==> src/rtl/regfile_pipe.sv <==
// rtl/regfile_pipe.sv - register file with two combinational read ports, staged write port and sequential clear
// Optional feature: define REGFILE_R0_ZERO_EN to hardwire register 0 to zero.
module regfile_pipe #(
    parameter int WIDTH       = 16,
    parameter int AW          = 3,
    parameter int RESET_INDEX = 1
) (
    input  logic             clock,
    input  logic             reset,
    input  logic [AW-1:0]    rd_addr_a,
    output logic [WIDTH-1:0] rd_data_a,
    input  logic [AW-1:0]    rd_addr_b,
    output logic [WIDTH-1:0] rd_data_b,
    input  logic             wr_valid,
    output logic             wr_ready,
    input  logic [AW-1:0]    wr_addr,
    input  logic [WIDTH-1:0] wr_data,
    input  logic             clr_req,
    output logic             busy
);

    localparam int NREG = 2 ** AW;

    typedef enum logic {
        S_IDLE  = 1'b0,
        S_CLEAR = 1'b1
    } state_t;

    state_t           r_state;
    logic [AW:0]      r_cnt;
    logic             r_pend_valid;
    logic [AW-1:0]    r_pend_addr;
    logic [WIDTH-1:0] r_pend_data;
    logic [WIDTH-1:0] r_mem [NREG];

    logic             w_accept;
    logic             w_commit;
    logic             w_hit_a;
    logic             w_hit_b;
    logic [WIDTH-1:0] w_raw_a;
    logic [WIDTH-1:0] w_raw_b;

    function automatic logic [WIDTH-1:0] reset_val(input int idx);
`ifdef REGFILE_R0_ZERO_EN
        if (idx == 0) return '0;
`endif
        return (RESET_INDEX != 0) ? WIDTH'(idx) : '0;
    endfunction

    assign wr_ready = (r_state == S_IDLE) && !clr_req;
    assign busy     = (r_state == S_CLEAR);
    assign w_accept = wr_valid && wr_ready;

`ifdef REGFILE_R0_ZERO_EN
    assign w_commit = r_pend_valid && (r_pend_addr != '0);
`else
    assign w_commit = r_pend_valid;
`endif

    // Staged write is bypassed to the read ports until it lands in the array.
    assign w_hit_a = r_pend_valid && (r_pend_addr == rd_addr_a);
    assign w_hit_b = r_pend_valid && (r_pend_addr == rd_addr_b);
    assign w_raw_a = w_hit_a ? r_pend_data : r_mem[rd_addr_a];
    assign w_raw_b = w_hit_b ? r_pend_data : r_mem[rd_addr_b];

`ifdef REGFILE_R0_ZERO_EN
    assign rd_data_a = (rd_addr_a == '0) ? '0 : w_raw_a;
    assign rd_data_b = (rd_addr_b == '0) ? '0 : w_raw_b;
`else
    assign rd_data_a = w_raw_a;
    assign rd_data_b = w_raw_b;
`endif

    always_ff @(posedge clock or posedge reset) begin
        if (reset) begin
            for (int i = 0; i < NREG; i++) begin
                r_mem[i] <= reset_val(i);
            end
            r_state      <= S_IDLE;
            r_cnt        <= '0;
            r_pend_valid <= 1'b0;
            r_pend_addr  <= '0;
            r_pend_data  <= '0;
        end else begin
            if (w_commit) begin
                r_mem[r_pend_addr] <= r_pend_data;
            end
            r_pend_valid <= w_accept;
            if (w_accept) begin
                r_pend_addr <= wr_addr;
                r_pend_data <= wr_data;
            end
            // Nothing is pending while clearing, so the clear write never collides with a commit.
            case (r_state)
                S_IDLE: begin
                    if (clr_req) begin
                        r_state <= S_CLEAR;
                        r_cnt   <= '0;
                    end
                end
                S_CLEAR: begin
                    r_mem[r_cnt[AW-1:0]] <= '0;
                    if (r_cnt == (AW+1)'(NREG - 1)) begin
                        r_state <= S_IDLE;
                        r_cnt   <= '0;
                    end else begin
                        r_cnt <= r_cnt + 1'b1;
                    end
                end
                default: r_state <= S_IDLE;
            endcase
        end
    end

endmodule

==> config.mk <==
export PLATFORM = asap7
export DESIGN_NAME = regfile_pipe
export DESIGN_NICKNAME = d
export VERILOG_FILES = /design/src/rtl/regfile_pipe.sv
export SDC_FILE = /design/constraint.sdc
export NUM_CORES = 1
export LEC_CHECK = 0
export BUFFER_PORTS_ARGS = -buffer_cell BUFx2_ASAP7_75t_R
export CAP_MARGIN = 40
export CORE_ASPECT_RATIO = 0.6
export CORE_MARGIN = 0.5
export CORE_UTILIZATION = 51
export CORNER = TC
export DETAILED_ROUTE_END_ITERATION = 10
export PLACE_DENSITY = 0.7
export SYNTH_ARGS = -nofsm -noshare
export SYNTH_HDL_FRONTEND = slang
export SYNTH_SLANG_ARGS = --single-unit
==> constraint.sdc <==
# times in ps, capacitances in fF
create_clock -name clock -period 890 [get_ports clock]
set_input_delay 178 -clock clock [delete_from_list [all_inputs] [get_ports clock]]
set_output_delay 178 -clock clock [all_outputs]
set_load 1 [all_outputs]
==> run metrics, run 1 <==
status=completed; Final setup viols=0; static leakage=0.120 µW; fraction of layout instances using a drive strength above 1=37.0%; CP endpoint kind=output port; register area share after synthesis=38.1%; Synth warnings=1; max incr delay on CP=113 ps; Fmax=1.40 GHz; RR Startpoint=busy$_DFF_PP0_; via count=11,200; Post-Syn Instances=1,100; critical path fanouts, max=34; Via density=8.36; Finished Layout Cells=1,343; Initial Util=51.7%; CTS tree=done; Post-route DRC=0; most used cell, CP=BUFx2; R2R Path End=r_pend_data[7]$_DFFE_PP0P_; core region area=294 µm²; vias in the first global route=9,830; RSZ-0062 raised after global routing=false; die area=335 µm²; Worst path slowest cell=INVx1; Cells after DPL=1,311; fin. max-slew vios=0; die height=14.4 µm; Total Neg Setup Slack=0 ps; cells on worst reg2reg path=4; fin nets=1,261; Die X=23.3 µm; Int Power=589 µW; hold depth=1; Psw=388 µW; PortBufs=62; setup ws final=177 ps; Root Buffer=BUFx8; GR Util M4=3.76%; drt first pass iters=4; total power=978 µW; M3 usage=26.3%; row count=49; drt total wl=3.64 mm; post-CTS setup buffer count=0; count of cell types in the netlist=28; busiest grt layer=M2; dpl ws=189 ps; power per cell area=5910 nW/µm²; crit path launch type=input pin; final period utilization=80.1%; Syn Std Cell Area=152 µm²; Worst Path Arrival=535 ps; Initial DRC Count=372; Seq pwr share=40.4%; first-pass GRT wire length=5.48 mm; VDD IR max=2.63 mV; CTS max path bufs=2; final hold vios=0; Antenna Cells=0; H-tree levels=4; CTS clk-pin slew, worst paths=14 ps; Fillers=1,562; post-CTS sizing=0; clock latency on the worst-skew pair=86 ps; Req. time, crit path=712 ps; crit path kind=input pin to output port; Hold EP=r_mem[117]$_DFF_PP0_; largest net degree at the start of global routing=87; Synth Register Bits=153; syn avg cell area=0.138 µm²; Hold Buf Count CTS=0; Final min period=713 ps; gr usage total=13.3%; GPL Wtd Cong=0.585; HP Start=r_mem[117]$_DFF_PP0_; Critical path buffers and inverters=3; Syn-to-layout area delta=8.62%; grt M2 use=33.1%; combinational power share=34.5%; Least-Margin Pin Slew=228 ps; area of the multi-input gates=79.1 µm²; Setup Skew=14.0 ps; clock share of power=25.1%; maxcap violations=0; Slew HR=28.7%; Tightest Hold Check Type=flip-flop to flip-flop; worst path cell trace=BUFx2 > INVx1 > OA211x2 > OR3x1 > AO31x2 > BUFx2; Critical Path Start=rd_addr_b[1]; R2R setup slack=514 ps; Reg area=58.0 µm²; final antenna-violating net count=0; GRT overflow=0; clock sinks=153; TritonCTS Buffers=17; crit-path leading delay family=buffers and inverters; Post-DP HPWL=2.46 mm; io pins=63; WL per Instance=2.71 µm; sw frac=39.7%
==> state kept, by name (all words and copies together) (netlist names) <==
signal / cells
r_pend_addr: 3
r_mem: 128
busy: 1
r_pend_valid: 1
r_pend_data: 16
r_cnt: 4
==> power groups by stage <==
stage	sequential (µW)	combinational [µW]	clock [µW]
6_report	395	337	245
5_1_grt	400	353	253
4_1_cts	395	335	246
3_5_place_dp	397	334	0
3_3_place_gp	397	330	0
2_1_floorplan	336	350	0
==> worst max-delay path by stage <==
stage,to,slack (ps),depth (start not counted)
after floorplan,r_mem[0]$_DFF_PP1_,111,1
after detailed placement,rd_data_a[8],189,6
after global placement,rd_data_a[8],190,6
after global routing,rd_data_b[9],166,6
after CTS,rd_data_a[11],189,6
final,rd_data_b[9],177,6
==> placed cells by master (no fill, tap or decap), types with 2 or more instances in the layout <==
| master | n |
|---|---|
| OR3x1 | 69 |
| AO31x2 | 32 |
| INVx4 | 3 |
| OA211x2 | 225 |
| BUFx2 | 60 |
| NAND2x1 | 225 |
| INVx8 | 2 |
| INVx1 | 109 |
| TIEHIx1 | 153 |
| INVx2 | 3 |
| AND2x2 | 34 |
| INVx5 | 2 |
| BUFx4 | 2 |
| AND3x1 | 3 |
| BUFx16f | 16 |
| NOR2x1 | 15 |
| BUFx3 | 8 |
| OR4x1 | 11 |
| OR2x2 | 19 |
| INVx3 | 3 |
| DFFASRHQNx1 | 153 |
| AOI211x1 | 32 |
| OA21x2 | 20 |
| INVx6 | 4 |
| AO21x1 | 2 |
| BUFx6f | 4 |
| NOR2x2 | 18 |
| AND4x1 | 4 |
| CKINVDCx6p67 | 2 |
| XNOR2x1 | 6 |
==> logic make-up after synthesis <==
logic type                share of synthesized area [%]
buffers and inverters                              9.96
AOI/OAI and AO/OA                                  27.4
other                                            0.0287
DFF                                                38.1
and+or+nand+nor                                    23.7
xor gates and xnor gates                          0.795
==> Yosys cell counts (all sizes together) <==
library cell | n | area [µm²]
DFFASRHQN | 153 | 58.0
XOR2 | 1 | 0.160
XNOR2 | 6 | 1.05
BUF | 114 | 10.1
OAI21 | 1 | 0.117
AND2 | 34 | 2.97
OR2 | 19 | 1.66
AO32 | 1 | 0.117
AND4 | 4 | 0.408
NAND2 | 225 | 19.7
AND3 | 3 | 0.262
AOI211 | 32 | 5.60
OA211 | 225 | 26.2
OA21 | 20 | 2.04
TIEHI | 1 | 0.0437
NOR2 | 33 | 3.94
OR3 | 69 | 6.04
AO21 | 2 | 0.175
AO31 | 32 | 7.46
INV | 114 | 5.07
OR4 | 11 | 1.12
==> layout make-up <==
type                       instances  area share, %
tap                               98           1.73
multi-input combinational        718           47.8
tie                              153           4.05
sequential                       153           35.1
inverter                         114           3.09
clock inverter                    15           1.38
timing repair buffer              75           3.67
clock buffer                      17           3.21
==> metrics by stage <==
stage | area [µm²] | util (%) | hold WS [ps]
6_report | 165 | 56.2 | 63.7
5_1_grt | 165 | 56.2 | 64.8
4_1_cts | 165 | 56.2 | 63.8
3_5_place_dp | 158 | 53.6 | 63.3
3_3_place_gp | 158 | 53.6 | 63.6
2_1_floorplan | 159 | - | 60.8
==> layer usage <==
metal	routed length [µm]	vias up	share of wire (%)
M1	-	3891	-
M2	1350	6385	37
M3	1790	888	49
M4	452	69	12
M5	53	0	1.5
M6	0	0	0
M7	0	-	0
Power figures use the tool's default switching activity.
==> run 2: changes to the inputs <==
ABC_AREA = 1   (was not set)
clock period = 697 ps   (was 890 ps; I/O delays follow)
==> run metrics, run 2 <==
status=completed; H-tree levels=4 (unchanged); syn avg cell area=0.130 µm² (-6.0%); die height=14.8 µm (+3.0%); Die X=24.0 µm (+3.1%); core region area=316 µm² (+7.4%); Syn-to-layout area delta=8.73%; Largest regs=r_mem x128, r_pend_data x16, r_cnt x4; Synth area leaders=DFFASRHQNx1 36%, AOI21x1 14%, NOR2x1 8.4%; fin nets=1,417 (+12%); fin util=55.9% (-0.33 points); critical path fanouts, max=17 (-50%); row count=51 (+4.1%); hold depth=1 (unchanged); WL M2=1.63 mm (+21%); CP endpoint kind=output port; Initial Util=51.4% (-0.35 points); WL per Instance=2.80 µm (+3.4%); Root Buffer=BUFx8; Worst Path Arrival=441 ps (-94 ps); Post-Syn Instances=1,248 (+13%); RR Startpoint=r_pend_addr[0]$_DFFE_PP0P_; Tightest Hold Check Type=flip-flop to flip-flop; crit path kind=flip-flop to output port; Critical Path Start=r_pend_addr[1]$_DFFE_PP0P_; register area share after synthesis=35.7% (-2.4 points); via count=12,000 (+7.2%); Syn Std Cell Area=162 µm² (+6.6%); die area=356 µm² (+6.2%); clock sinks=153 (unchanged); Hold Buf Count CTS=0 (unchanged); GPL Wtd Cong=0.576 (-1.6%); most common cell in the synthesized netlist=AOI21x1; M3 wire length=1.82 mm (+1.6%); Least-Margin Pin Slew=271 ps (+42.9 ps); count of cell types in the netlist=27 (-3.6%); Post-route DRC=0 (unchanged); most frequent cells after synthesis=195 x AOI21x1, 155 x NOR2x1, 153 x DFFASRHQNx1; Post-DP HPWL=2.79 mm (+14%); commonest register cell after synthesis=DFFASRHQNx1; Synth warnings=1 (unchanged); io pins=63 (unchanged); CTS tree=done; Top reg by flops=r_mem; Via density=8.02 (-4.2%); vias in the first global route=10,200 (+3.6%); final antenna-violating net count=0 (unchanged); maxcap violations=0 (unchanged); cells on worst reg2reg path=6 (+2); post-CTS setup buffer count=0 (unchanged); most common cell after layout, fill and taps aside=AOI21x1; Final min period=580 ps; Req. time, crit path=558 ps (-154 ps); asr flop ratio synth=100% (unchanged); TritonCTS Buffers=17 (unchanged); Setup Skew=10.3 ps (-3.77 ps); post-synth top area share=35.7% (-2.4 points); fraction of layout instances using a drive strength above 1=15.5% (-22 points); Fmax=1.72 GHz; RSZ-0062 raised after global routing=false; GRT overflow=0 (unchanged); power per cell area=7310 nW/µm² (+24%); PortBufs=62 (unchanged); DR WL M4=707 µm (+56%); Total Neg Setup Slack=0 ps (unchanged); CTS clk-pin slew, worst paths=14 ps (about the same); CTS max path bufs=2 (unchanged); HP Start=r_cnt[3]$_DFFE_PP0P_; gr usage total=14.4% (+1.1 points); VDD IR max=2.98 mV (+14%); Final setup viols=0 (unchanged); post-CTS sizing=0 (unchanged); drt first pass iters=4 (unchanged); Synth area leader=DFFASRHQNx1; Slew HR=15.4% (-13 points); clock latency on the worst-skew pair=84 ps (-3 ps); crit path launch type=flip-flop; fin. max-slew vios=0 (unchanged); final hold vios=0 (unchanged); static leakage=0.120 µW (-0.11%); Synth Register Bits=153 (unchanged); final period utilization=83.2%; Antenna Cells=0 (unchanged); max reg flops=128 (unchanged); first-pass GRT wire length=6.20 mm (+13%); largest net degree at the start of global routing=88 (+1.1%); drt total wl=4.21 mm (+16%); most frequent cells in the layout=195 x AOI21x1, 155 x NOR2x1, 153 x DFFASRHQNx1, 153 x TIEHIx1, 146 x NAND2x1; Initial DRC Count=275 (-26%)
==> run 2: changes by cell type after synthesis, moves of 19 or more <==
cell,previous run,this run
NOR2x1,15,155
AOI21x1,0,195
OA211x2,225,1
OAI21x1,1,96
AO21x1,2,85
AND2x2,34,6
OR2x2,19,0
OA21x2,20,80
AO31x2,32,0
INVx1,110,139
OR3x1,69,0
NAND2x1,225,146
==> run 2: power breakdown <==
group | switching, µW | leakage (µW) | internal (µW)
Combinational | 294 | 0.0869 | 194
Sequential | 148 | 0.0227 | 338
Clock | 132 | 0.0106 | 185
==> run 2: logic make-up (layout without fill, tap and decap cells) <==
group                     count (synthesis)  count (layout)  synth area share, %
AOI/OAI and AO/OA                       506             506                 35.9
and+or+nand+nor                         325             325                 17.8
buffers and inverters                   259             260                 10.2
DFF                                     153             153                 35.7
xor gates and xnor gates                  4               4                0.431
other                                     1             153               0.0269
==> run 2: layer usage <==
metal / global-route usage (%) / vias up / part of all wire [%]
M7: 0 / - / 0
M2: 38.8 / 6717 / 39
M3: 24.4 / 1071 / 43
M4: 6.35 / 72 / 17
M6: 0 / 0 / 0.024
M1: - / 4183 / -
M5: 1.90 / 4 / 1.3
==> run 2: worst max-delay path: stages, from the launching register on <==
cell and delay, ps:
DFFASRHQNx1 100, XNOR2x1 40, NOR2x1 21, NAND2x2 63, INVx5 42, NAND2x1 31, OAI21x1 16, BUFx2 22
==> run 2: area by class of cell <==
class | instances | area, µm²
inverters | 145 | 6.60
clock buffers | 19 | 5.72
flip-flops and latches | 153 | 58.0
fillers | 1700 | 139
repair buffers | 83 | 6.56
clock inverters | 13 | 2.16
multi-input cells | 835 | 87.8
tie cells | 153 | 6.69
well taps | 102 | 2.97
==> run 2: worst paths after layout <==
kind | endpoint | slack, ps
min | busy$_DFF_PP0_ | 58
min in group asynchronous | r_mem[16]$_DFF_PP0_ | 94
max | rd_data_a[0] | 117
max reg2reg | r_mem[57]$_DFF_PP0_ | 319
min reg2reg | busy$_DFF_PP0_ | 58
max in group asynchronous | r_mem[25]$_DFF_PP0_ | 448
==> run 2: per-stage QoR <==
| stage | power, µW | setup slack, ps | instance area [µm²] | instances | hold slack (ps) |
|---|---|---|---|---|---|
| after floorplan | 895 | 256 | 169 | 1400 | 56.2 |
| after global placement | 965 | 144 | 169 | 1471 | 56.6 |
| after detailed placement | 969 | 137 | 169 | 1471 | 58.3 |
| after CTS | 1290 | 131 | 177 | 1503 | 58.0 |
| after global routing | 1330 | 110 | 177 | 1503 | 59.2 |
| final | 1290 | 117 | 177 | 1503 | 58.1 |
==> run 3: changes to the inputs <==
clock period = 590 ps   (was 697 ps; I/O delays follow)
==> run metrics, run 3 (synthesis results as in run 2) <==
die area=356 µm² (unchanged); Final min period=524 ps; post-CTS setup buffer count=0 (unchanged); Hold Buf Count CTS=0 (unchanged); H-tree levels=4 (unchanged); TritonCTS Buffers=17 (unchanged); static leakage=0.121 µW (+0.26%); final hold vios=0 (unchanged); drt first pass iters=4 (unchanged); largest net degree at the start of global routing=62 (-30%); CTS clk-pin slew, worst paths=15 ps (about the same); Final setup viols=0 (unchanged); combinational power share=38.0% (+0.2 points); Syn-to-layout area delta=8.42%; Initial DRC Count=188 (-32%); Slew HR=18.3% (+3.0 points); Top reg by flops=r_mem; WL per Instance=2.77 µm (-1.3%); fraction of layout instances using a drive strength above 1=15.7% (+0.18 points); most frequent cells in the layout=195 x AOI21x1, 155 x NOR2x1, 153 x DFFASRHQNx1, 153 x TIEHIx1, 146 x NAND2x1; drt total wl=4.17 mm (-1.1%); Setup Skew=8.02 ps (-2.25 ps); row count=51 (unchanged); Antenna Cells=0 (unchanged); PortBufs=62 (unchanged); grt M2 use=38.7% (-0.15 points); fin nets=1,422 (+0.35%); CTS tree=done; CTS max path bufs=2 (unchanged); sw frac=44.3% (-0.18 points); Tightest Hold Check Type=flip-flop to flip-flop; Req. time, crit path=472 ps (-86 ps); max reg flops=128 (unchanged); GR Util M4=5.61% (-0.73 points); area of placed instances=169 µm² (+0.23%); crit path kind=flip-flop to output port; Initial Util=51.4% (unchanged); Int Power=843 µW (+18%); core region area=316 µm² (unchanged); critical path fanouts, max=16 (-1); fin area=176 µm² (-0.28%); post-CTS sizing=0 (unchanged); Worst Path Arrival=406 ps (-35 ps); VDD IR max=3.47 mV (+16%); Fmax=1.91 GHz; maxcap violations=0 (unchanged); Root Buffer=BUFx8; most common cell after layout, fill and taps aside=AOI21x1; io pins=63 (unchanged); Psw=669 µW (+17%); GRT overflow=0 (unchanged); Least-Margin Pin Slew=261 ps (-9.52 ps); M3 usage=24.6% (+0.21 points); power per cell area=8590 nW/µm² (+18%); clock share of power=24.1% (-0.5 points); GPL Wtd Cong=0.594 (+3.2%); Largest regs=r_mem x128, r_pend_data x16, r_cnt x4; Post-route DRC=0 (unchanged); vias in the first global route=10,400 (+1.8%); RSZ-0062 raised after global routing=false; status=completed; CP endpoint kind=output port; first-pass GRT wire length=6.20 mm (about the same); via count=12,000 (-0.50%); Post-DP HPWL=2.81 mm (+0.55%); final period utilization=88.8%; busiest grt layer=M2; gr usage total=14.3% (-0.074 points); die height=14.8 µm (unchanged); clock latency on the worst-skew pair=82 ps (-2 ps); final antenna-violating net count=0 (unchanged); Seq pwr share=37.9% (+0.3 points); Via density=7.96 (-0.70%); Total Neg Setup Slack=0 ps (unchanged); crit path launch type=flip-flop; clock sinks=153 (unchanged); fin. max-slew vios=0 (unchanged); Die X=24.0 µm (unchanged)
[run 3: layer usage]
metal	wire, µm	share of wire, %	up-vias
M5	61	1.5	0
M3	1830	44	958
M1	-	-	4191
M7	0	0	-
M6	0	0	0
M2	1640	39	6749
M4	633	15	89
[run 3: worst max-delay path: stages (launching register included)]
cell and delay [ps]:
DFFASRHQNx1 101, XNOR2x1 40, NOR2x1 21, NAND2x2 49
INVx5 39, NAND2x1 26, OAI21x1 14, BUFx2 21
[run 3: layout make-up]
class | instances | area, µm²
tap | 102 | 2.97
multi-input combinational | 835 | 87.8
clock buffer | 19 | 5.69
clock inverter | 11 | 1.31
timing repair buffer | 88 | 6.94
tie | 153 | 6.69
fill | 1660 | 140
inverter | 145 | 6.60
sequential | 153 | 58.0
[run 3: stage by stage]
stage          instances  util [%]  worst slack [ps]  total power, µW  hold WS (ps)
6_report            1506      55.7              65.9             1510          51.9
5_1_grt             1506      55.7              52.4             1560          52.7
4_1_cts             1506      55.7              71.4             1510          53.5
3_5_place_dp        1476      53.5               106             1140          59.3
3_3_place_gp        1476      53.5               108             1140          58.3
2_1_floorplan       1400         -               170             1060          56.2
[run 3: power by group through the flow]
| stage | sequential [µW] | combinational, µW | clock, µW |
|---|---|---|---|
| 3_3_place_gp | 574 | 563 | 0 |
| 5_1_grt | 580 | 603 | 376 |
| 2_1_floorplan | 484 | 573 | 0 |
| 3_5_place_dp | 575 | 569 | 0 |
| 6_report | 574 | 575 | 364 |
| 4_1_cts | 570 | 571 | 365 |
[run 3: path summary, 6_finish.rpt]
check                                      startpoint                  end  slack [ps]  cells after the start
min reg2reg                      r_cnt[3]$_DFFE_PP0P_       busy$_DFF_PP0_          52                      1
max reg2reg                r_pend_addr[0]$_DFFE_PP0P_  r_mem[33]$_DFF_PP0_         223                      5
max in group asynchronous                       reset  r_mem[96]$_DFF_PP1_         356                      3
max                        r_pend_addr[1]$_DFFE_PP0P_        rd_data_b[11]          66                      7
min                              r_cnt[3]$_DFFE_PP0P_       busy$_DFF_PP0_          52                      1
min in group asynchronous                       reset  r_mem[16]$_DFF_PP0_          63                      2
